This run uses the ASAP7 PDK with modified .lib files. The gates' delay, capacitance and power values were changed, so the results differ from those of the original ASAP7. The other PDK files (.lef, .gds, wire RC) are unchanged.

### src/rtl/hex_display_scheduler_if.sv
// ---------------------------------------------------------------------------
// hex_display_scheduler_if
//   Bundles the value handshake and the display outputs of the
//   hex_display_scheduler.
//   master : value source. Drives in_valid, value_in and blank_lz. Observes
//            in_ready, seg_out, busy and done.
//   slave  : the scheduler itself.
//   Signals:
//     in_valid  value_in holds a word to display
//     in_ready  scheduler can accept a word this cycle
//     value_in  4*NUM_DIGITS-bit word, nibble k feeds digit k
//     blank_lz  leading-zero blanking request, sampled with the word
//     seg_out   7*NUM_DIGITS-bit active-low segments, digit k at [7k+6:7k]
//     busy      a scan or commit is in progress
//     done      one-cycle pulse when seg_out takes a new frame
// ---------------------------------------------------------------------------
interface hex_display_scheduler_if #(
    parameter int NUM_DIGITS = 8
);
    logic                    in_valid;
    logic                    in_ready;
    logic [4*NUM_DIGITS-1:0] value_in;
    logic                    blank_lz;
    logic [7*NUM_DIGITS-1:0] seg_out;
    logic                    busy;
    logic                    done;

    modport master (
        output in_valid, value_in, blank_lz,
        input  in_ready, seg_out, busy, done
    );

    modport slave (
        input  in_valid, value_in, blank_lz,
        output in_ready, seg_out, busy, done
    );
endinterface

### src/rtl/hex_display_scheduler.sv
// ---------------------------------------------------------------------------
// hex_display_scheduler
//   Turns a word into active-low 7-segment patterns for NUM_DIGITS digits
//   using a single time-shared hex decoder. Digits are decoded from the most
//   significant nibble down into a shadow frame; once the last digit is
//   written the whole shadow frame is copied to seg_out in one edge, so the
//   display never shows a partly updated value.
//   Ports:
//     clk    system clock, rising edge
//     rst_n  asynchronous active-low reset, blanks everything, returns to IDLE
//     clr    synchronous clear, aborts any scan and blanks everything
//     bus    slave side of hex_display_scheduler_if (handshake + outputs)
// ---------------------------------------------------------------------------
module hex_display_scheduler #(
    parameter int         NUM_DIGITS = 8,
    parameter int         UPDATE_DIV = 1,
    parameter logic [6:0] BLANK_SEG  = 7'h7F
) (
    input  logic                     clk,
    input  logic                     rst_n,
    input  logic                     clr,
    hex_display_scheduler_if.slave   bus
);
    localparam int IDX_W = (NUM_DIGITS > 1) ? $clog2(NUM_DIGITS) : 1;
    localparam int DIV_W = (UPDATE_DIV > 1) ? $clog2(UPDATE_DIV) : 1;
    localparam logic [7*NUM_DIGITS-1:0] ALL_BLANK = {NUM_DIGITS{BLANK_SEG}};

    typedef enum logic [1:0] {
        IDLE   = 2'd0,
        SCAN   = 2'd1,
        COMMIT = 2'd2
    } state_t;

    state_t                  state_q;
    state_t                  state_d;
    logic [4*NUM_DIGITS-1:0] value_q;
    logic                    lz_q;
    logic [IDX_W-1:0]        idx_q;
    logic [DIV_W-1:0]        div_q;
    logic [7*NUM_DIGITS-1:0] shadow_q;
    logic [7*NUM_DIGITS-1:0] seg_q;
    logic                    done_q;

    logic                    ready;
    logic                    accept;
    logic                    digit_end;
    logic [3:0]              nibble;
    logic                    blank_now;

    // Shared hex -> 7-segment decoder, active-low, bit6=g .. bit0=a.
    function automatic logic [6:0] seg_decode(input logic [3:0] hex);
        logic [6:0] seg;
        unique case (hex)
            4'h0: seg = 7'h40;
            4'h1: seg = 7'h79;
            4'h2: seg = 7'h24;
            4'h3: seg = 7'h30;
            4'h4: seg = 7'h19;
            4'h5: seg = 7'h12;
            4'h6: seg = 7'h02;
            4'h7: seg = 7'h78;
            4'h8: seg = 7'h00;
            4'h9: seg = 7'h10;
            4'hA: seg = 7'h08;
            4'hB: seg = 7'h03;
            4'hC: seg = 7'h46;
            4'hD: seg = 7'h21;
            4'hE: seg = 7'h06;
            default: seg = 7'h0E;
        endcase
        return seg;
    endfunction

    // Ready is also held low while reset is asserted so nothing looks
    // acceptable to the source during reset.
    assign ready     = rst_n && (state_q == IDLE) && !clr;
    assign accept    = bus.in_valid && ready;
    assign digit_end = (state_q == SCAN) && (div_q == DIV_W'(UPDATE_DIV - 1));
    assign nibble    = value_q[4*idx_q +: 4];
    // Digit 0 is always shown so a zero value still reads "0".
    assign blank_now = lz_q && (nibble == 4'h0) && (idx_q != '0);

    assign bus.in_ready = ready;
    assign bus.seg_out  = seg_q;
    assign bus.busy     = (state_q == SCAN) || (state_q == COMMIT);
    assign bus.done     = done_q;

    always_ff @(posedge clk or negedge rst_n) begin
        if (!rst_n) begin
            state_q <= IDLE;
        end else begin
            state_q <= state_d;
        end
    end

    always_comb begin
        state_d = state_q;
        unique case (state_q)
            IDLE:    if (accept) state_d = SCAN;
            SCAN:    if (digit_end && (idx_q == '0)) state_d = COMMIT;
            COMMIT:  state_d = IDLE;
            default: state_d = IDLE;
        endcase
        if (clr) begin
            state_d = IDLE;
        end
    end

    // The captured word only matters while a scan runs and is always loaded
    // on accept, so it carries no reset.
    always_ff @(posedge clk) begin
        if (accept) begin
            value_q <= bus.value_in;
        end
    end

    always_ff @(posedge clk or negedge rst_n) begin
        if (!rst_n) begin
            lz_q     <= 1'b0;
            idx_q    <= IDX_W'(NUM_DIGITS - 1);
            div_q    <= '0;
            shadow_q <= ALL_BLANK;
            seg_q    <= ALL_BLANK;
            done_q   <= 1'b0;
        end else begin
            done_q <= 1'b0;
            if (clr) begin
                shadow_q <= ALL_BLANK;
                seg_q    <= ALL_BLANK;
            end else begin
                unique case (state_q)
                    IDLE: begin
                        if (accept) begin
                            lz_q  <= bus.blank_lz;
                            idx_q <= IDX_W'(NUM_DIGITS - 1);
                            div_q <= '0;
                        end
                    end
                    SCAN: begin
                        if (digit_end) begin
                            shadow_q[7*idx_q +: 7] <= blank_now ? BLANK_SEG : seg_decode(nibble);
                            if (nibble != 4'h0) begin
                                lz_q <= 1'b0;
                            end
                            // Index parks at 0 after the last digit; accept reloads it.
                            if (idx_q != '0) begin
                                idx_q <= idx_q - 1'b1;
                            end
                            div_q <= '0;
                        end else begin
                            div_q <= div_q + 1'b1;
                        end
                    end
                    COMMIT: begin
                        seg_q  <= shadow_q;
                        done_q <= 1'b1;
                    end
                    default: ;
                endcase
            end
        end
    end
endmodule

### src/flat_wrapper.sv
// flat-port wrapper written by rule: the top's interface ports become plain ports
module hex_display_scheduler_flat 
#(
    parameter int         NUM_DIGITS = 8,
    parameter int         UPDATE_DIV = 1,
    parameter logic [6:0] BLANK_SEG  = 7'h7F
)
  (clk, rst_n, clr, bus_in_valid, bus_value_in, bus_blank_lz, bus_in_ready, bus_seg_out, bus_busy, bus_done);
  hex_display_scheduler_if #(.NUM_DIGITS(NUM_DIGITS)) bus_i ();
  input  logic clk;
  input  logic rst_n;
  input  logic clr;
  input wire logic [$bits(bus_i.in_valid)-1:0] bus_in_valid;
  input wire logic [$bits(bus_i.value_in)-1:0] bus_value_in;
  input wire logic [$bits(bus_i.blank_lz)-1:0] bus_blank_lz;
  output wire logic [$bits(bus_i.in_ready)-1:0] bus_in_ready;
  output wire logic [$bits(bus_i.seg_out)-1:0] bus_seg_out;
  output wire logic [$bits(bus_i.busy)-1:0] bus_busy;
  output wire logic [$bits(bus_i.done)-1:0] bus_done;
  assign bus_i.in_valid = bus_in_valid;
  assign bus_i.value_in = bus_value_in;
  assign bus_i.blank_lz = bus_blank_lz;
  assign bus_in_ready = bus_i.in_ready;
  assign bus_seg_out = bus_i.seg_out;
  assign bus_busy = bus_i.busy;
  assign bus_done = bus_i.done;
  hex_display_scheduler #(.NUM_DIGITS(NUM_DIGITS), .UPDATE_DIV(UPDATE_DIV), .BLANK_SEG(BLANK_SEG)) u_core (.clk(clk), .rst_n(rst_n), .clr(clr), .bus(bus_i));
endmodule
### config.mk
export PLATFORM = asap7
export DESIGN_NAME = hex_display_scheduler_flat
export DESIGN_NICKNAME = d
export VERILOG_FILES = /design/src/rtl/hex_display_scheduler_if.sv /design/src/rtl/hex_display_scheduler.sv /design/src/flat_wrapper.sv
export SDC_FILE = /design/constraint.sdc
export NUM_CORES = 1
export LEC_CHECK = 0
export BUFFER_PORTS_ARGS = -buffer_cell BUFx4_ASAP7_75t_R
export CAP_MARGIN = 30
export CORE_MARGIN = 3
export CORE_UTILIZATION = 25
export CORNER = TC
export CTS_BUF_LIST = BUFx8_ASAP7_75t_R
export CTS_CLUSTER_SIZE = 40
export DETAILED_ROUTE_END_ITERATION = 16
export PLACE_DENSITY_LB_ADDON = 0.12
export SYNTH_ARGS = -nofsm -noshare
export SYNTH_HDL_FRONTEND = slang
export SYNTH_SLANG_ARGS = --single-unit
export TC_NLDM_LIB_FILES = /design/modified/asap7sc7p5t_AO_RVT_TT_nldm_211120.lib /design/modified/asap7sc7p5t_INVBUF_RVT_TT_nldm_220122.lib /design/modified/asap7sc7p5t_OA_RVT_TT_nldm_211120.lib /design/modified/asap7sc7p5t_SIMPLE_RVT_TT_nldm_211120.lib /design/modified/asap7sc7p5t_SEQ_RVT_TT_nldm_220123.lib
### constraint.sdc
# times in ps, capacitances in fF
create_clock -name clk -period 310 [get_ports clk]
set_input_delay 0 -clock clk [delete_from_list [all_inputs] [get_ports clk]]
set_output_delay 0 -clock clk [all_outputs]
set_load 2 [all_outputs]
### asap7_excerpts/config.mk
# From asap7/config.mk (excerpt)
# A value set with ?= is a default, which the design's own settings replace.
export DONT_USE_CELLS          = *x1p*_ASAP7* *xp*_ASAP7*
export DONT_USE_CELLS          += SDF* ICG*
export MIN_ROUTING_LAYER       ?= M2
export MIN_CLK_ROUTING_LAYER   ?= M4
export MAX_ROUTING_LAYER       ?= M7
### asap7_excerpts/tech.lef
# From asap7/lef/asap7_tech_1x_201209.lef (excerpt)
LAYER M2
  TYPE ROUTING ;
  DIRECTION HORIZONTAL ;
  WIDTH 0.018 ;
  PITCH 0.045 0.036 ;
END M2
LAYER M3
  TYPE ROUTING ;
  DIRECTION VERTICAL ;
  PITCH 0.036 ;
  WIDTH 0.018 ;
END M3
LAYER M4
  TYPE ROUTING ;
  DIRECTION HORIZONTAL ;
  PITCH 0.048 ;
  WIDTH 0.024 ;
END M4
LAYER M5
  TYPE ROUTING ;
  DIRECTION VERTICAL ;
  PITCH 0.048 ;
  WIDTH 0.024 ;
END M5
LAYER M6
  TYPE ROUTING ;
  DIRECTION HORIZONTAL ;
  PITCH 0.064 ;
  WIDTH 0.032 ;
END M6
LAYER M7
  TYPE ROUTING ;
  DIRECTION VERTICAL ;
  PITCH 0.064 ;
  WIDTH 0.032 ;
  TYPE ROUTING ;
  DIRECTION VERTICAL ;
END M7
# From asap7/lef/asap7sc7p5t_28_R_1x_220121a.lef (excerpt)
SITE asap7sc7p5t
  CLASS CORE ;
  SIZE 0.054 BY 0.270 ;
END asap7sc7p5t
### asap7_excerpts/setRC.tcl
# From asap7/setRC.tcl (excerpt)
# kohm/um and fF/um, for estimates until the routed wires are extracted.
set_layer_rc -layer M2 -resistance 4.62311E-02 -capacitance 1.84542E-01
set_layer_rc -layer M3 -resistance 3.63251E-02 -capacitance 1.53955E-01
set_layer_rc -layer M4 -resistance 2.03083E-02 -capacitance 1.89434E-01
set_layer_rc -layer M5 -resistance 1.93005E-02 -capacitance 1.71593E-01
set_layer_rc -layer M6 -resistance 1.18619E-02 -capacitance 1.76146E-01
set_layer_rc -layer M7 -resistance 1.25311E-02 -capacitance 1.47030E-01
set_wire_rc -signal -resistance 3.23151E-02 -capacitance 1.73323E-01
set_wire_rc -clock -resistance 5.13971E-02 -capacitance 1.44549E-01
### asap7_excerpts/modified/cells.lib
/* modified .lib (not the original values) */
/* Excerpt of the modified library that the flow read. Cells: for some kinds of gate, the type with
   the most total area after synthesis (run 1). It also covers part of the worst setup path after
   layout (run 1). Delay tables are given for some arcs of that path, cut to the rows and columns
   near its slews and loads. Of an arc's conditions, only those that set its delay on the path are
   kept. Further tables are examples, with their first few index points only. All files have the
   units and conditions of the first. Other cells, attributes and tables are omitted. */
/* /design/modified/asap7sc7p5t_AO_RVT_TT_nldm_211120.lib (modified) */
library (asap7sc7p5t_AO_RVT_TT_nldm_211120) {
  delay_model : table_lookup;
  capacitive_load_unit (1,ff);
  leakage_power_unit : "1pW";
  time_unit : "1ps";
  voltage_unit : "1V";
  input_threshold_pct_fall : 50;
  input_threshold_pct_rise : 50;
  nom_voltage : 0.7;
  output_threshold_pct_fall : 50;
  output_threshold_pct_rise : 50;
  slew_lower_threshold_pct_fall : 10;
  slew_lower_threshold_pct_rise : 10;
  slew_upper_threshold_pct_fall : 90;
  slew_upper_threshold_pct_rise : 90;
  lu_table_template (delay_template_7x7_x1) {
    variable_1 : input_net_transition;
    variable_2 : total_output_net_capacitance;
  }
  power_lut_template (power_template_7x7_x1) {
    variable_1 : input_transition_time;
    variable_2 : total_output_net_capacitance;
  }
  cell (AO22x2_ASAP7_75t_R) {
    area : 0.1458;
    pin (Y) {
      direction : output;
      function : "(A1 * A2) + (B1 * B2)";
      timing () {
        related_pin : "A1";
        timing_sense : positive_unate;
        timing_type : combinational;
        when : "(A2 * !B1 * B2)";
        cell_fall (delay_template_7x7_x1) {
          index_1 ("5, 10, 20");
          index_2 ("1.44, 2.88");
          values ( \
            "22.5848, 25.5749", \
            "23.7875, 26.782", \
            "26.0754, 29.0746" \
          );
        }
      }
    }
    pin (A1) {
      direction : input;
      capacitance : 0.438767;
    }
    pin (A2) {
      direction : input;
      capacitance : 0.480463;
    }
    pin (B1) {
      direction : input;
      capacitance : 0.469654;
    }
    pin (B2) {
      direction : input;
      capacitance : 0.503006;
    }
  }
  cell (AOI22x1_ASAP7_75t_R) {
    area : 0.1458;
    leakage_power () {
      value : 178.105;
    }
    pin (Y) {
      direction : output;
      function : "(!A1 * !B1) + (!A1 * !B2) + (!A2 * !B1) + (!A2 * !B2)";
      internal_power () {
        related_pin : "B2";
        when : "(!A1 * !A2 * B1)";
        rise_power (power_template_7x7_x1) {
          index_1 ("5, 10, 20");
          index_2 ("0.72, 1.44, 2.88");
          values ( \
            "0.487638, 0.492239, 0.496367", \
            "0.478255, 0.483949, 0.489938", \
            "0.469999, 0.474762, 0.480859" \
          );
        }
      }
    }
    pin (A1) {
      direction : input;
      capacitance : 0.921275;
    }
    pin (A2) {
      direction : input;
      capacitance : 1.0367;
    }
    pin (B1) {
      direction : input;
      capacitance : 0.840611;
    }
    pin (B2) {
      direction : input;
      capacitance : 0.964361;
    }
  }
}
/* /design/modified/asap7sc7p5t_INVBUF_RVT_TT_nldm_220122.lib (modified) */
library (asap7sc7p5t_INVBUF_RVT_TT_nldm_211120) {
  lu_table_template (delay_template_7x7_x1) {
    variable_1 : input_net_transition;
    variable_2 : total_output_net_capacitance;
  }
  cell (BUFx2_ASAP7_75t_R) {
    area : 0.0729;
    leakage_power () {
      value : 110.505;
    }
    pin (Y) {
      direction : output;
      function : "A";
    }
    pin (A) {
      direction : input;
      capacitance : 0.502222;
    }
  }
  cell (BUFx6f_ASAP7_75t_R) {
    area : 0.1458;
    pin (Y) {
      direction : output;
      function : "A";
      timing () {
        related_pin : "A";
        timing_sense : positive_unate;
        timing_type : combinational;
        cell_fall (delay_template_7x7_x1) {
          index_1 ("10, 20");
          index_2 ("2.88, 5.76, 11.52");
          values ( \
            "13.0875, 14.7528, 17.5407", \
            "15.7327, 17.3744, 20.1626" \
          );
        }
      }
    }
    pin (A) {
      direction : input;
      capacitance : 1.1307;
    }
  }
  cell (INVx1_ASAP7_75t_R) {
    area : 0.04374;
    leakage_power () {
      value : 25.0678;
    }
    pin (Y) {
      direction : output;
      function : "!A";
      timing () {
        related_pin : "A";
        timing_sense : negative_unate;
        timing_type : combinational;
        cell_rise (delay_template_7x7_x1) {
          index_1 ("5, 10, 20");
          index_2 ("0.72, 1.44, 2.88");
          values ( \
            "7.18344, 10.2349, 16.1985", \
            "9.04733, 12.0805, 18.0054", \
            "12.0569, 15.8793, 22.0112" \
          );
        }
      }
    }
    pin (A) {
      direction : input;
      capacitance : 0.495942;
    }
  }
}
/* /design/modified/asap7sc7p5t_OA_RVT_TT_nldm_211120.lib (modified) */
library (asap7sc7p5t_OA_RVT_TT_nldm_211120) {
  lu_table_template (delay_template_7x7_x1) {
    variable_1 : input_net_transition;
    variable_2 : total_output_net_capacitance;
  }
  power_lut_template (power_template_7x7_x1) {
    variable_1 : input_transition_time;
    variable_2 : total_output_net_capacitance;
  }
  cell (OA21x2_ASAP7_75t_R) {
    area : 0.10206;
    leakage_power () {
      value : 122.697;
    }
    pin (Y) {
      direction : output;
      function : "(A1 * B) + (A2 * B)";
      timing () {
        related_pin : "A1";
        timing_sense : positive_unate;
        timing_type : combinational;
        cell_fall (delay_template_7x7_x1) {
          index_1 ("20, 40, 80");
          index_2 ("1.44, 2.88");
          values ( \
            "28.4696, 32.0465", \
            "33.206, 36.8077", \
            "40.2731, 44.1043" \
          );
        }
      }
      internal_power () {
        related_pin : "B";
        when : "(!A1 * A2)";
        rise_power (power_template_7x7_x1) {
          index_1 ("5, 10");
          index_2 ("1.44, 2.88");
          values ( \
            "0.185363, 0.19432", \
            "0.181411, 0.190098" \
          );
        }
      }
    }
    pin (A1) {
      direction : input;
      capacitance : 0.532497;
    }
    pin (A2) {
      direction : input;
      capacitance : 0.561495;
    }
    pin (B) {
      direction : input;
      capacitance : 0.549748;
    }
  }
}
/* /design/modified/asap7sc7p5t_SIMPLE_RVT_TT_nldm_211120.lib (modified) */
library (asap7sc7p5t_SIMPLE_RVT_TT_nldm_211120) {
  lu_table_template (delay_template_7x7_x1) {
    variable_1 : input_net_transition;
    variable_2 : total_output_net_capacitance;
  }
  cell (AND2x2_ASAP7_75t_R) {
    area : 0.08748;
    leakage_power () {
      value : 152.782;
    }
    pin (Y) {
      direction : output;
      function : "(A * B)";
      timing () {
        related_pin : "A";
        timing_sense : positive_unate;
        timing_type : combinational;
        cell_fall (delay_template_7x7_x1) {
          index_1 ("10, 20");
          index_2 ("1.44, 2.88");
          values ( \
            "22.594, 25.9518", \
            "26.4364, 29.6728" \
          );
        }
      }
    }
    pin (A) {
      direction : input;
      capacitance : 0.381828;
    }
    pin (B) {
      direction : input;
      capacitance : 0.415794;
    }
  }
  cell (MAJx2_ASAP7_75t_R) {
    area : 0.13122;
    leakage_power () {
      value : 98.3205;
    }
    pin (Y) {
      direction : output;
      function : "(A * B) + (A * C) + (B * C)";
      timing () {
        related_pin : "A";
        timing_sense : positive_unate;
        timing_type : combinational;
        cell_rise (delay_template_7x7_x1) {
          index_1 ("5, 10, 20");
          index_2 ("1.44, 2.88");
          values ( \
            "18.5355, 21.8246", \
            "19.7973, 23.0798", \
            "22.564, 25.8337" \
          );
        }
      }
    }
    pin (A) {
      direction : input;
      capacitance : 0.478094;
    }
    pin (B) {
      direction : input;
      capacitance : 0.902168;
    }
    pin (C) {
      direction : input;
      capacitance : 0.767208;
    }
  }
  cell (NAND2x1_ASAP7_75t_R) {
    area : 0.08748;
    leakage_power () {
      value : 52.0042;
    }
    pin (Y) {
      direction : output;
      function : "(!A) + (!B)";
      timing () {
        related_pin : "A";
        timing_sense : negative_unate;
        timing_type : combinational;
        cell_rise (delay_template_7x7_x1) {
          index_1 ("5, 10");
          index_2 ("0.72, 1.44");
          values ( \
            "10.4809, 13.4747", \
            "12.2134, 15.3055" \
          );
        }
      }
    }
    pin (A) {
      direction : input;
      capacitance : 1.02979;
    }
    pin (B) {
      direction : input;
      capacitance : 1.02994;
    }
  }
  cell (NOR2x1_ASAP7_75t_R) {
    area : 0.08748;
    leakage_power () {
      value : 40.2108;
    }
    pin (Y) {
      direction : output;
      function : "(!A * !B)";
      timing () {
        related_pin : "A";
        timing_sense : negative_unate;
        timing_type : combinational;
        cell_rise (delay_template_7x7_x1) {
          index_1 ("5, 10");
          index_2 ("0.72, 1.44");
          values ( \
            "9.8759, 12.8614", \
            "11.4759, 14.4849" \
          );
        }
      }
    }
    pin (A) {
      direction : input;
      capacitance : 0.720979;
    }
    pin (B) {
      direction : input;
      capacitance : 0.73237;
    }
  }
  cell (OR3x1_ASAP7_75t_R) {
    area : 0.08748;
    leakage_power () {
      value : 91.8714;
    }
    pin (Y) {
      direction : output;
      function : "(A) + (B) + (C)";
    }
    pin (A) {
      direction : input;
      capacitance : 0.437717;
    }
    pin (B) {
      direction : input;
      capacitance : 0.409266;
    }
    pin (C) {
      direction : input;
      capacitance : 0.409478;
    }
  }
  cell (OR3x2_ASAP7_75t_R) {
    area : 0.10206;
    pin (Y) {
      direction : output;
      function : "(A) + (B) + (C)";
      timing () {
        related_pin : "B";
        timing_sense : positive_unate;
        timing_type : combinational;
        cell_fall (delay_template_7x7_x1) {
          index_1 ("10, 20");
          index_2 ("2.88, 5.76, 11.52, 23.04");
          values ( \
            "34.4265, 40.1836, 49.7932, 66.9892", \
            "36.4923, 42.2614, 51.8839, 69.087" \
          );
        }
      }
    }
    pin (A) {
      direction : input;
      capacitance : 0.43768;
    }
    pin (B) {
      direction : input;
      capacitance : 0.407823;
    }
    pin (C) {
      direction : input;
      capacitance : 0.429548;
    }
  }
  cell (TIEHIx1_ASAP7_75t_R) {
    area : 0.04374;
    leakage_power () {
      value : 0.692698;
    }
    pin (H) {
      direction : output;
      function : "1";
    }
  }
  cell (XNOR2x2_ASAP7_75t_R) {
    area : 0.16038;
    leakage_power () {
      value : 198.691;
    }
    pin (Y) {
      direction : output;
      function : "(A * B) + (!A * !B)";
      timing () {
        related_pin : "A";
        timing_sense : positive_unate;
        timing_type : combinational;
        when : "B";
        cell_rise (delay_template_7x7_x1) {
          index_1 ("5, 10, 20");
          index_2 ("1.44, 2.88");
          values ( \
            "18.3222, 21.4143", \
            "19.2882, 22.3799", \
            "21.1692, 24.2507" \
          );
        }
      }
    }
    pin (A) {
      direction : input;
      capacitance : 0.972655;
    }
    pin (B) {
      direction : input;
      capacitance : 0.940348;
    }
  }
}
/* /design/modified/asap7sc7p5t_SEQ_RVT_TT_nldm_220123.lib (modified) */
library (asap7sc7p5t_SEQ_RVT_TT_nldm_220123) {
  lu_table_template (delay_template_7x7) {
    variable_1 : input_net_transition;
    variable_2 : total_output_net_capacitance;
  }
  power_lut_template (passive_power_template_7x1) {
    variable_1 : input_transition_time;
  }
  cell (DFFASRHQNx1_ASAP7_75t_R) {
    area : 0.37908;
    leakage_power () {
      value : 138.506;
    }
    pin (QN) {
      direction : output;
      function : "IQN";
      timing () {
        related_pin : "CLK";
        timing_sense : non_unate;
        timing_type : rising_edge;
        cell_fall (delay_template_7x7) {
          index_1 ("5, 10, 20");
          index_2 ("0.72, 1.44");
          values ( \
            "57.5479, 63.9463", \
            "59.4306, 65.8437", \
            "63.1237, 69.5386" \
          );
        }
      }
    }
    pin (CLK) {
      direction : input;
      capacitance : 0.379577;
      internal_power () {
        when : "(!D * !RESETN * !SETN * !QN)";
        rise_power (passive_power_template_7x1) {
          index_1 ("5, 10, 20");
          values ( \
            "0.218951, 0.216569, 0.212567" \
          );
        }
      }
    }
    pin (D) {
      direction : input;
      capacitance : 0.460577;
    }
    pin (RESETN) {
      direction : input;
      capacitance : 0.606628;
    }
    pin (SETN) {
      direction : input;
      capacitance : 0.885149;
    }
    ff (IQN,IQNN) {
      clear : "!SETN";
      clocked_on : "CLK";
      next_state : "!D";
      preset : "!RESETN";
    }
  }
}
The following results are with the modified .lib, not the original.
Cells and area after synthesis (run 1), for the excerpt's cell types
{"cell_type": "DFFASRHQNx1", "count": 119, "total_area_um2": 45.111}
{"cell_type": "AOI22x1", "count": 71, "total_area_um2": 10.352}
{"cell_type": "OA21x2", "count": 48, "total_area_um2": 4.899}
{"cell_type": "INVx1", "count": 82, "total_area_um2": 3.587}
{"cell_type": "NOR2x1", "count": 39, "total_area_um2": 3.412}
{"cell_type": "AND2x2", "count": 33, "total_area_um2": 2.887}
{"cell_type": "NAND2x1", "count": 32, "total_area_um2": 2.799}
{"cell_type": "OR3x1", "count": 32, "total_area_um2": 2.799}
{"cell_type": "BUFx2", "count": 34, "total_area_um2": 2.479}
{"cell_type": "XNOR2x2", "count": 2, "total_area_um2": 0.321}
{"cell_type": "OR3x2", "count": 3, "total_area_um2": 0.306}
{"cell_type": "BUFx6f", "count": 2, "total_area_um2": 0.292}
{"cell_type": "MAJx2", "count": 1, "total_area_um2": 0.131}
{"cell_type": "TIEHIx1", "count": 1, "total_area_um2": 0.044}
{"cell_type": "types not in the excerpt (22)", "count": 159, "total_area_um2": 22.191}
{"cell_type": "total", "count": 658, "total_area_um2": 101.608}

Slew, load and delay along the final worst setup path (run 1)
With extracted wires. A load is pins plus wire; the timer also models wire resistance, so a delay can differ from the table's value at that load.
{"block": "layout_launch", "path_type": "register to register", "launch_clk_at_ps": 45.3}
{"cell_type": "DFFASRHQNx1", "pins": "CLK -> QN", "edges": "rise -> fall", "input_wire_delay_ps": 0.0, "input_transition_ps": 11.3, "load_fF": 0.62, "cell_delay_ps": 59.0, "out_arrival_ps": 104.3}
{"cell_type": "BUFx3", "pins": "A -> Y", "edges": "fall -> fall", "input_wire_delay_ps": 0.0, "input_transition_ps": 21.9, "load_fF": 3.72, "cell_delay_ps": 18.9, "out_arrival_ps": 123.2}
{"cell_type": "BUFx6f", "pins": "A -> Y", "edges": "fall -> fall", "input_wire_delay_ps": 0.4, "input_transition_ps": 10.4, "load_fF": 5.88, "cell_delay_ps": 14.2, "out_arrival_ps": 137.8}
{"cell_type": "AND2x4", "pins": "A -> Y", "edges": "fall -> fall", "input_wire_delay_ps": 1.4, "input_transition_ps": 10.1, "load_fF": 0.53, "cell_delay_ps": 19.3, "out_arrival_ps": 158.5}
{"cell_type": "AO21x1", "pins": "B -> Y", "edges": "fall -> fall", "input_wire_delay_ps": 0.0, "input_transition_ps": 6.7, "load_fF": 0.60, "cell_delay_ps": 17.6, "out_arrival_ps": 176.1}
{"cell_type": "AO22x2", "pins": "A1 -> Y", "edges": "fall -> fall", "input_wire_delay_ps": 0.1, "input_transition_ps": 8.0, "load_fF": 1.16, "cell_delay_ps": 22.7, "out_arrival_ps": 198.9}
{"cell_type": "OR3x1", "pins": "B -> Y", "edges": "fall -> fall", "input_wire_delay_ps": 0.1, "input_transition_ps": 8.9, "load_fF": 2.11, "cell_delay_ps": 30.1, "out_arrival_ps": 229.1}
{"cell_type": "AND2x2", "pins": "A -> Y", "edges": "fall -> fall", "input_wire_delay_ps": 0.2, "input_transition_ps": 19.1, "load_fF": 1.35, "cell_delay_ps": 25.8, "out_arrival_ps": 255.1}
{"cell_type": "OA211x2", "pins": "B -> Y", "edges": "fall -> fall", "input_wire_delay_ps": 0.1, "input_transition_ps": 10.1, "load_fF": 0.58, "cell_delay_ps": 35.5, "out_arrival_ps": 290.7}
{"cell_type": "OR3x2", "pins": "B -> Y", "edges": "fall -> fall", "input_wire_delay_ps": 0.0, "input_transition_ps": 12.9, "load_fF": 7.55, "cell_delay_ps": 43.2, "out_arrival_ps": 333.9}
{"cell_type": "OA21x2", "pins": "A1 -> Y", "edges": "fall -> fall", "input_wire_delay_ps": 1.8, "input_transition_ps": 33.0, "load_fF": 0.57, "cell_delay_ps": 29.4, "out_arrival_ps": 365.1}
{"block": "layout_capture", "arrival_ps": 365.1, "t_required_ps": 347.9, "path_slack_ps": -17.2}

The following results are with the modified .lib, not the original.
==> summary by stage, run 1 <==
Timing
The peak clock frequency supported by timing is 3056 MHz. The transition time of the tightest slew-check pin is 194.0 ps. The hold violation total from the final report came to 0. The setup TNS is -524.7 ps. The final critical-path share of the clock period is 105.5%. Between clock sinks in the finished design, the worst skew comes to 4.125 ps. In the post-route analysis, the smallest setup slack over all paths is -17.19 ps. The number of setup violations in the final report is between 50 and 60.

The time the worst path needs with I/O delays and setup is 327.2 ps. The final-report max-slew violation count is 0. Setup repair after global routing could not meet its margin everywhere. The relative max-transition margin is 39.36%.

Clock network
Counting every sink on the clock net gives 151. The root cell of the clock tree is BUFx8. The post-CTS clock slew at the launch and capture registers of the worst setup and hold paths is 11 ps. The number of H-tree levels is 4. The source-to-sink clock delay at the later pin of the worst-skew pair is 47 ps. The clock tree from TritonCTS is done. The clock tree buffer depth is 2. The number of CTS-inserted buffers is 17.

Flow run
The count of maximum capacitance violations is 0.

Synthesis
The post-synthesis average cell area is roughly 0.15 um^2. The flop and latch count out of synthesis is between 150 and 200. Of the synthesized area, sequential elements account for 53.58%.

For this run, the number of Yosys warnings is 1. After synthesis, the netlist uses 36 different library cells. The post-synthesis cell count is 658.

The total standard cell area after synthesis is between 100 and 150 um^2.

Routing
The detail route stage leaves a number of antenna-violating nets equal to 0. After detailed routing, the number of remaining DRC violations is 0. The total number of vias is 7367. The M3 wire length is 1206 um. The routed wirelength normalized by instance count is 2.220 um. The detailed router put a total of approximately 1200 um of wire on M2.

The wire length after detailed routing is 2633 um. Detailed routing placed a total of 214 um of wire on M4. The number of iterations in the first detailed-routing pass is 3. The average vias per placed instance is 6.212. The initial detailed-routing violation count is 150.

Power and ir drop
The internal power of the cells totals 1.179 mW. Dividing total power by cell area gives a power density of roughly 13000 mW/mm^2. Per report_power, the clock group accounts for 21.0% of the total.

The worst-case IR drop observed on VDD is 4721 uV. Net switching is between 30% and 40% of the power. The net switching power is between 600 and 700 uW. The combinational share of power is 45.6%. The overall power of the completed layout is 1.809 mW.

The leakage power is a little under 90 nW. The portion of total power attributed to sequential cells is 33.3%.

Critical path
STA puts the critical path data required time at around 350 ps. The critical path in this run is classified as reg2reg. The cell class contributing the biggest share of worst-path delay is simple AND/OR/NAND/NOR gates. The kind of start point of the critical path is a register. The highest fanout seen on the critical path is 7. The largest single stage delay on the critical path is 59 ps. The flop-to-flop setup slack is -17 ps. Walking the worst path, the cells encountered are BUFx3 > BUFx6f > AND2x4 > AO21x1 > AO22x2 > OR3x1 > AND2x2 > OA211x2 > OR3x2 > OA21x2.

For this design, the slowest cell found on the critical path is DFFASRHQNx1. Data on the critical path arrives at its endpoint at about 370 ps. The critical path buffer and inverter count is 2.

The kind of end point of the critical path is a register.

Finish
The final instance area is 137.9 um^2. For this run, the post-layout net count is 1064. From synthesis to final layout, the design area changed by 35.73%. Of the cells placed in the final design, the portion with a size suffix greater than 1 is 40.96%. The number of inserted filler cells in the final layout is 1957.

The finished layout holds 1186 standard cells, fillers aside. The number of antenna diodes in the final layout is 0. Cells fill 34.83% of the core in the end.

Outcome
The run finished, with violations left. The final reports fail on setup timing.

Floorplanning
The core region is ~400 um^2. For this configuration, the core starts out at a cell density of 25.66%. Pin placement for this block handled 96 I/O pins. The floorplan die area is 684.3 um^2. The width of the chip is between 20 and 30 um. The die is 26.16 um tall.

The number of placement rows is 73.

Place
The count of buffers added on input and output ports is 95. Once placement completed, the tool counted placed cells totaling 1025. The placed instance area is 122.3 um^2. The routability-driven placement congestion ratio is 0.5195. Detailed placement ended at an HPWL of between 1500 and 2000 um.

Global route
The number of global-route vias before repair is 6649. In the global route stage, overall resource usage came out at around 4.7%. The largest net degree at the start of global routing is 56. The wire length of the first global-routing pass is 3988 um. The overall overflow remaining after global route is 0.

Worst hold path
The path class of the lowest-slack min-delay path is in2reg.
per-layer routing:
layer	up-vias	global-route usage (%)	part of all wire, %
M7	-	0	0
M6	0	0	0
M5	0	1.015	2.1
M4	46	2.178	8.1
M3	246	8.655	46
M2	4241	11.14	44
M1	2834	-	-
registers in the layout, indices dropped and copies added, names as in the netlist:
| signal | cells |
|---|---|
| u_core.bus.done | 1 |
| u_core.state_q | 2 |
| u_core.idx_q | 3 |
| u_core.bus.seg_out | 56 |
| u_core.shadow_q | 56 |
| u_core.lz_q | 1 |
| u_core.value_q | 32 |
power groups by stage:
| stage | sequential, mW | clock (mW) | combinational, mW |
|---|---|---|---|
| 2_1_floorplan | 0.598 | 0 | 0.547 |
| 3_3_place_gp | 0.613 | 0 | 0.704 |
| 3_5_place_dp | 0.612 | 0 | 0.705 |
| 4_1_cts | 0.604 | 0.388 | 0.809 |
| 5_1_grt | 0.609 | 0.408 | 0.866 |
| 6_report | 0.603 | 0.381 | 0.826 |
cell usage in the layout, fill, tap and decap left out, drive strengths merged, types with 35 or more instances in the layout:
cell type,n
AOI22,71
OR3,35
OA21,48
INV,98
TIEHI,119
AND2,38
NOR2,39
BUF,292
DFFASRHQN,119
AO21,48
cell families after synthesis:
| kind of cell | after synthesis | synth area share, % |
|---|---|---|
| AOI/OAI and AO/OA | 192 | 22.17 |
| xor gates and xnor gates | 3 | 0.4735 |
| adders and majority gates | 1 | 0.1291 |
| buffers and inverters | 128 | 7.275 |
| DFF | 151 | 53.58 |
| other | 1 | 0.04305 |
| and+or+nand+nor | 182 | 16.33 |
Yosys cell counts:
| cell | count | area share, % |
|---|---|---|
| BUFx12f | 1 | 0.26 |
| DFFHQNx1 | 32 | 9.2 |
| XOR2x2 | 1 | 0.16 |
| AOI21x1 | 6 | 0.69 |
| INVx5 | 1 | 0.10 |
| OR2x2 | 5 | 0.43 |
| AND2x2 | 33 | 2.8 |
| OR3x1 | 32 | 2.8 |
| BUFx3 | 5 | 0.43 |
| TIEHIx1 | 1 | 0.043 |
| OR2x6 | 1 | 0.17 |
| OR3x2 | 3 | 0.30 |
| OA21x2 | 48 | 4.8 |
| NOR3x1 | 1 | 0.16 |
| BUFx4f | 1 | 0.11 |
| DFFASRHQNx1 | 119 | 44 |
| OA211x2 | 9 | 1.0 |
| AO22x1 | 1 | 0.13 |
| AO221x1 | 1 | 0.14 |
| NAND2x1 | 32 | 2.8 |
| INVx1 | 82 | 3.5 |
| BUFx2 | 34 | 2.4 |
| NOR2x1 | 39 | 3.4 |
| XNOR2x2 | 2 | 0.32 |
| OAI21x1 | 5 | 0.57 |
| OR4x1 | 3 | 0.30 |
| BUFx6f | 2 | 0.29 |
| AND4x1 | 9 | 0.90 |
| INVx2 | 2 | 0.11 |
| MAJx2 | 1 | 0.13 |
| AOI211x1 | 2 | 0.34 |
| AO21x1 | 48 | 4.1 |
| AND3x1 | 19 | 1.6 |
| AO32x1 | 1 | 0.11 |
| AOI22x1 | 71 | 10 |
| AND2x4 | 5 | 0.72 |
final timing paths:
| check | startpoint | end | depth (start not counted) |
|---|---|---|---|
| min in group asynchronous | rst_n | u_core.state_q[1] | 5 |
| setup reg to reg | u_core.idx_q[1] | u_core.shadow_q[30] | 10 |
| max in group asynchronous | rst_n | u_core.bus.seg_out[17] | 5 |
| hold / removal | bus_value_in[21] | u_core.value_q[21] | 4 |
| hold reg to reg | u_core.shadow_q[27] | u_core.bus.seg_out[27] | 1 |
| setup / recovery | u_core.idx_q[1] | u_core.shadow_q[30] | 10 |
through the flow:
stage / setup slack [ps] / hold WS, ps
after global placement: -15.12 / 4.578
after CTS: -19.05 / 1.030
after detailed placement: -17.81 / 4.476
after floorplan: -10.86 / -29.33
final: -17.19 / 4.525
after global routing: -24.58 / 1.603
worst reg2reg max path, delay by kind of cell (launching register included):
kind,cells,stage delay (ps)
flip-flops,1,59
AO/OA/AOI/OAI,4,107
buffers and inverters,2,34
AND/OR/NAND/NOR,4,120
final cells by class:
| type | instances | area [um^2] | area share (%) |
|---|---|---|---|
| clock buffers | 17 | 2.974 | 2.157 |
| clock inverters | 15 | 1.691 | 1.226 |
| multi-input cells | 378 | 40.63 | 29.46 |
| repair buffers | 275 | 24.89 | 18.05 |
| well taps | 146 | 4.257 | 3.087 |
| inverters | 85 | 3.820 | 2.770 |
| tie cells | 119 | 5.205 | 3.774 |
| flip-flops and latches | 151 | 54.44 | 39.48 |
what timing repair did:
item	in CTS	in global routing
gates resized for setup	13	10
hold endpoints to repair	54	0
setup buffers	14	7
gates cloned	2	0
endpoints found under the setup margin	52	54
hold buffers	106	0
pin swaps	29	19
(Power assumes the default switching activity.)
==> inputs of run 2 (changes only) <==
- CTS_BUF_LIST: BUFx8_ASAP7_75t_R -> BUFx4_ASAP7_75t_R BUFx8_ASAP7_75t_R
The following results are with the modified .lib, not the original.
==> run 2 against run 1 <==
Largest power group unchanged. Cell area is 1.7% higher. Non-clock buffer count is 32 higher. The flow still finishes with violations (setup timing). Flip-flop and latch count stayed put.
==> summary by stage, run 2 (synthesis gave the netlist of run 1 again) <==
Floorplanning
The die span in y is 26.16 um (unchanged). The top-level port count is 96 (unchanged). The floorplan die area is 684.3 um^2 (unchanged).

The starting utilization of the core area was 25.66% (unchanged). The width of the chip is 26.16 um (unchanged). The number of placement rows is 73 (unchanged).

The total core area came to 395.9 um^2 (unchanged).

Clock network
The number of H-tree levels is 4 (unchanged). The number of CTS-inserted buffers is 17 (unchanged). The clock tree from TritonCTS was done (unchanged). The clock tree buffer depth is 2 (unchanged). The CTS sink count is 151 (unchanged).

The root cell of the clock tree is BUFx4 (was BUFx8). The post-CTS clock slew at the launch and capture registers of the worst setup and hold paths was 12 ps (was 11 ps). The source-to-sink clock delay at the later pin of the worst-skew pair is 57 ps (was 47 ps).

Timing
The transition time of the tightest slew-check pin is 198.3 ps (was 194.0 ps). The final critical-path share of the clock period is 105.8% (was 105.5%). The final worst clock skew is 4.472 ps (was 4.125 ps).

The relative max-transition margin was 38.04% (was 39.36%). The time the worst path needs with I/O delays and setup was 328.1 ps (was 327.2 ps). The setup TNS was -570.4 ps (was -524.7 ps). The final-report max-slew violation count is 0 (unchanged).

The least setup slack across all paths after layout is -18.08 ps (was -17.19 ps). The peak clock frequency supported by timing is 3048 MHz (was 3056 MHz). RSZ-0062 raised after global routing: yes (unchanged). The number of setup violations in the final report is 55 (unchanged). The hold violation total from the final report is 0 (unchanged).

Routing
The routed length on M4 is 218 um (was 214 um). The total number of vias is 7479 (was 7367). The number of design rule violations left after detail routing came to 0 (unchanged). The M3 wire length is 1227 um (was 1206 um). The average vias per placed instance is 6.140 (was 6.212). The M2 wire length is 1162 um (was 1156 um). The number of iterations in the first detailed-routing pass is 2 (was 3). The routed wirelength normalized by instance count is 2.195 um (was 2.220 um). The initial detailed-routing violation count was 143 (was 150).

The post-detailed-route count of antenna-violating nets was 0 (unchanged). The wire length after detailed routing is 2674 um (was 2633 um).

Finish
The leading cell type in the layout, fill and taps excluded is BUFx2. The count of antenna diodes in the layout is 0 (unchanged). The final cell count without fillers is 1218 (was 1186).

The share of layout cells above drive strength 1 is 42.72% (was 40.96%). Most frequent cells in the layout: BUFx2, DFFASRHQNx1, TIEHIx1, BUFx4, INVx1 (was DFFASRHQNx1, TIEHIx1, BUFx2, BUFx4, INVx1). The post-layout net count is 1096 (was 1064).

The area added between synthesis and finish is 38.03% (was 35.73%). The share of the core filled with cells is 35.42% (was 34.83%).

Critical path
The beginning of the worst register-to-register path was u_core.idx_q[1] (unchanged). The data arrival at the endpoint of the critical path is 376 ps (was 365 ps). The kind of end point of the critical path was a register (unchanged). The maximum cell stage delay along the critical path was 59 ps (about the same). The endpoint required time on the critical path was 358 ps (was 348 ps). The kind of critical path was reg2reg (unchanged). The critical path's slowest cell is DFFASRHQNx1 (unchanged). Critical path, cell by cell: BUFx3 > BUFx6f > AND2x4 > AO21x1 > AO22x2 > OR3x1 > AND2x2 > OA211x2 > OR3x2 > OA21x2 (unchanged).

The worst flop-to-flop path endpoint is u_core.shadow_q[30] (unchanged). The length in cells of the worst reg-to-reg path is 10 (unchanged). The kind of start point of the critical path is a register (unchanged).

The flop-to-flop setup slack is -18 ps (was -17 ps). The highest fanout seen on the critical path is 7 (unchanged).

Power and ir drop
The power density of the placed cells is 12940 mW/mm^2 (was 13120 mW/mm^2). The overall power of the completed layout came to 1.815 mW (was 1.809 mW). The leakage power is 89.31 nW (was 87.53 nW). The peak supply drop is 4769 uV (was 4721 uV).

Worst hold path
The destination of the worst hold path is u_core.value_q[21] (unchanged). The path class of the lowest-slack min-delay path was in2reg (unchanged). The hold path depth is 5 (was 4).

The worst min-delay path startpoint is bus_value_in[21] (unchanged).

Place
The instance count after placement with tap cells included came to 1025 (unchanged). The number of buffers inserted by port buffering is 95 (unchanged). The detailed placer's ending HPWL came to 1849 um (unchanged). The routability-driven placement congestion ratio is 0.5195 (unchanged).

Flow run
The count of maximum capacitance violations was 0 (unchanged).

Outcome
Status: finished, violations left (unchanged). Failing checks: setup timing (unchanged).

Global route
The overall overflow remaining after global route is 0 (unchanged). The largest net degree at the start of global routing was 56 (unchanged). The wire length of the first global-routing pass is 4058 um (was 3988 um). The number of global-route vias before repair was 6794 (was 6649). The all-layer global routing usage is 4.773% (was 4.701%).
## run 2: cell count changes in the layout (fill, tap and decap cells not counted)
cell / change
INVx3: +1
BUFx4: +1
BUFx2: +32
BUFx6f: +1
BUFx8: -1
INVx2: -1
BUFx3: -1
## run 2: worst max-delay path: cells and delay by family (launching register included)
| kind | cells | cell delay (ps) |
|---|---|---|
| and+or+nand+nor | 4 | 118 |
| AOI/OAI and AO/OA | 4 | 105 |
| DFF | 1 | 59 |
| buffers and inverters | 2 | 33 |
## run 2: timing repair
action                                 in CTS  in global routing
setup endpoints to repair                  52                 54
setup buffers                              14                  8
hold buffers                              138                  0
pin swaps                                  29                 19
gates cloned                                2                  0
endpoints found under the hold margin      59                  0
resized for setup                          13                 12
## run 2: how the worst max path moves through the flow
stage | cells past startpoint | to | start
after floorplan | 10 | u_core.shadow_q[22] | u_core.idx_q[0]
after global placement | 9 | u_core.shadow_q[6] | u_core.idx_q[0]
after detailed placement | 9 | u_core.shadow_q[51] | u_core.idx_q[1]
after CTS | 10 | u_core.shadow_q[30] | u_core.idx_q[1]
after global routing | 10 | u_core.shadow_q[30] | u_core.idx_q[1]
final | 10 | u_core.shadow_q[30] | u_core.idx_q[1]
## run 2: per-stage QoR
stage / setup slack, ps / area [um^2] / hold WS, ps
after floorplan: -10.86 / 106.9 / -29.33
after global placement: -15.12 / 122.3 / 4.578
after detailed placement: -17.81 / 122.3 / 4.476
after CTS: -19.56 / 139.0 / 1.690
after global routing: -24.96 / 140.2 / 0.9646
final: -18.08 / 140.2 / 5.807
## run 2: final cells by class
cell class | count | area (um^2)
clock buffer | 17 | 2.901
tap | 146 | 4.257
multi-input combinational | 378 | 40.63
fill | 1958 | 255.7
clock inverter | 15 | 1.691
timing repair buffer | 307 | 27.28
tie | 119 | 5.205
sequential | 151 | 54.44
inverter | 85 | 3.835
## run 2: metal layers
metal	track usage (%)	up-vias	share of wire (%)
M1	-	2898	-
M2	11.15	4297	43
M3	8.875	235	46
M4	2.217	49	8.2
M5	1.091	0	2.5
M6	0	0	0
M7	0	-	0
## run 2: power by group
part | switching, mW | internal [mW] | total [mW] | leakage (nW)
registers | 0.0666 | 0.536 | 0.603 | 15.1
logic | 0.356 | 0.480 | 0.836 | 70.3
clock network | 0.210 | 0.165 | 0.376 | 3.91
total | 0.633 | 1.18 | 1.81 | 89.3
==> inputs of run 3 (changes only) <==
==> constraint.sdc (replaced) <==
# times in ps, capacitances in fF
create_clock -name clk -period 280 [get_ports clk]
set_input_delay 42 -clock clk [delete_from_list [all_inputs] [get_ports clk]]
set_output_delay 42 -clock clk [all_outputs]
set_load 2 [all_outputs]
The following results are with the modified .lib, not the original.
==> run 3 against run 2 <==
The flow still finishes with violations (setup timing). Clock skew down 0.29 ps. Maximum frequency down 0.67%. Via count down 6.5%. Power is 9.8% higher. Utilization fell by 1.6 points. Routed wire length fell by 4.0%. Sequential share of layout area grew 1.8 points. Largest cell class unchanged.
==> summary by stage, run 3 (synthesis gave the netlist of run 1 again) <==
Outcome
Status: finished, violations left (unchanged). Failing checks: setup timing (unchanged).

Global route
The M2 global-route usage is 10.77% (was 11.15%). The busiest layer in global routing is M2 (unchanged). The M3 usage was 8.310% (was 8.875%). The number of global-route vias before repair is 6400 (was 6794).

The wire length of the first global-routing pass was 3887 um (was 4058 um). The global routing usage on M4 is 2.432% (was 2.217%). The largest net degree at the start of global routing came to 69 (was 56).

The all-layer global routing usage came to 4.591% (was 4.773%). The overall overflow remaining after global route is 0 (unchanged).

Flow run
The count of maximum capacitance violations was 0 (unchanged).

Timing
The relative max-transition margin came to 40.48% (was 38.04%). The transition time of the tightest slew-check pin came to 190.5 ps (was 198.3 ps). The final worst clock skew is 4.180 ps (was 4.472 ps).

The peak clock frequency supported by timing is 3028 MHz (was 3048 MHz). The time the worst path needs with I/O delays and setup was 330.3 ps (was 328.1 ps). The final critical-path share of the clock period is 118.0% (was 105.8%). RSZ-0062 raised after global routing: yes (unchanged).

The hold violation total from the final report was 0 (unchanged). The least setup slack across all paths after layout was -50.30 ps (was -18.08 ps). The number of setup violations in the final report is 57 (was 55).

The final-report max-slew violation count came to 0 (unchanged).

Finish
Most frequent cells in the layout: DFFASRHQNx1, TIEHIx1, BUFx4, INVx1, BUFx3 (was BUFx2, DFFASRHQNx1, TIEHIx1, BUFx4, INVx1). The count of antenna diodes in the layout came to 0 (unchanged). The number of inserted filler cells in the final layout was 1901 (was 1958).

The area added between synthesis and finish is 31.96% (was 38.03%). The share of layout cells above drive strength 1 was 37.32% (was 42.72%). The share of the core filled with cells is 33.86% (was 35.42%).

The final cell count without fillers is 1132 (was 1218). The final instance area is 134.1 um^2 (was 140.2 um^2). The post-layout net count is 1011 (was 1096).

Critical path
The kind of start point of the critical path was a register (unchanged). The data arrival at the endpoint of the critical path is 378 ps (was 376 ps). The critical path buffer and inverter count is 2 (unchanged). The kind of critical path is reg2reg (unchanged). The maximum cell stage delay along the critical path came to 70 ps (was 59 ps). The critical path's slowest cell was DFFASRHQNx1 (unchanged). The kind of end point of the critical path is a register (unchanged).

The endpoint required time on the critical path is 328 ps (was 358 ps). The highest fanout seen on the critical path is 7 (unchanged). The cell class contributing the biggest share of worst-path delay is simple AND/OR/NAND/NOR gates (unchanged). The cell seen most often among critical-path stages is OA211x2. Critical path, cell by cell: BUFx6f > BUFx4f > OA211x2 > OR3x2 > AND2x4 > OR3x1 > OA211x2 > OR2x6 > OA21x2 (was BUFx3 > BUFx6f > AND2x4 > AO21x1 > AO22x2 > OR3x1 > AND2x2 > OA211x2 > OR3x2 > OA21x2).

Routing
The post-detailed-route count of antenna-violating nets is 0 (unchanged). The number of design rule violations left after detail routing is 0 (unchanged). The wire length after detailed routing is 2568 um (was 2674 um). The total number of vias is 6990 (was 7479). The initial detailed-routing violation count came to 185 (was 143). The number of iterations in the first detailed-routing pass is 4 (was 2). The routed wirelength normalized by instance count is 2.269 um (was 2.195 um).

The average vias per placed instance came to 6.175 (was 6.140).

Floorplanning
The number of placement rows was 73 (unchanged). The die span in y is 26.16 um (unchanged). The top-level port count is 96 (unchanged).

The starting utilization of the core area is 25.66% (unchanged). The width of the chip came to 26.16 um (unchanged). The total core area is 395.9 um^2 (unchanged).

The floorplan die area is 684.3 um^2 (unchanged).

Place
The setup slack at placement was -48.19 ps (was -17.81 ps). The instance count after placement with tap cells included is 1058 (was 1025). The routability-driven placement congestion ratio is 0.5198 (was 0.5195).

The placed instance area is 125.4 um^2 (was 122.3 um^2). The detailed placer's ending HPWL is 1912 um (was 1849 um). The number of buffers inserted by port buffering is 95 (unchanged).

Clock network
The root cell of the clock tree was BUFx4 (unchanged). The source-to-sink clock delay at the later pin of the worst-skew pair is 57 ps (about the same). The clock tree buffer depth is 2 (unchanged). The number of CTS-inserted buffers is 17 (unchanged). The CTS sink count is 151 (unchanged).

The clock tree from TritonCTS is done (unchanged). The number of H-tree levels is 4 (unchanged). The post-CTS clock slew at the launch and capture registers of the worst setup and hold paths came to 13 ps (was 12 ps).

Power and ir drop
The peak supply drop is 4741 uV (was 4769 uV). The power density of the placed cells is 14860 mW/mm^2 (was 12940 mW/mm^2). The leakage power came to 84.82 nW (was 89.31 nW).

Worst hold path
The path class of the lowest-slack min-delay path is in2async (was in2reg).
-- run 3: cell types whose count changed in the layout (fill, tap and decap cells not counted), moves of 4 or more --
cell | previous run | this run
BUFx2 | 138 | 31
BUFx3 | 56 | 76
NAND2x1 | 28 | 32
NAND2x2 | 4 | 0
-- run 3: final timing paths --
check,start,end,slack (ps),depth (start not counted)
worst min register to register,u_core.shadow_q[11],u_core.bus.seg_out[11],57,1
worst max register to register,u_core.idx_q[0],u_core.shadow_q[26],-50,9
worst max-delay path,u_core.idx_q[0],u_core.shadow_q[26],-50,9
max in group asynchronous,rst_n,u_core.shadow_q[17],167,2
min in group clk,bus_value_in[21],u_core.value_q[21],12,2
worst min-delay path,rst_n,u_core.shadow_q[6],3,2
-- run 3: stage by stage --
step	TNS (ps)	power [mW]	hold slack, ps
2_1_floorplan	-1864	1.270	12.67
3_3_place_gp	-2315	1.504	58.37
4_1_cts	-2309	1.969	0.02369
3_5_place_dp	-2337	1.501	57.85
5_1_grt	-2698	2.078	2.647
6_report	-2289	1.993	2.578
-- run 3: report_power, final --
group | internal [mW] | switching, mW
clock | 0.192 | 0.229
sequential | 0.594 | 0.0703
combinational | 0.522 | 0.385
-- run 3: cell type report --
class	count	area (um^2)	area share, %
Clock inverter	13	1.618	1.207
Inverter	85	3.864	2.882
Clock buffer	18	3.076	2.294
Timing Repair Buffer	222	21.49	16.03
Tap cell	146	4.257	3.175
Multi-Input combinational cell	378	40.12	29.93
Sequential cell	151	54.44	40.60
Tie cell	119	5.205	3.882
-- run 3: per-layer routing --
metal | vias up | wire length [um]
M1 | 2727 | -
M7 | - | 0
M3 | 253 | 1177
M6 | 0 | 0
M2 | 3962 | 1105
M4 | 48 | 226
M5 | 0 | 58
-- run 3: what timing repair did --
action                                  4_1_cts  5_1_grt
pin swaps                                    12       27
setup buffers                                 8        5
endpoints found under the setup margin       57       59
cloned                                        0        2
resized for setup                             6        9
hold buffers                                 18       10
hold endpoints to repair                     18       10
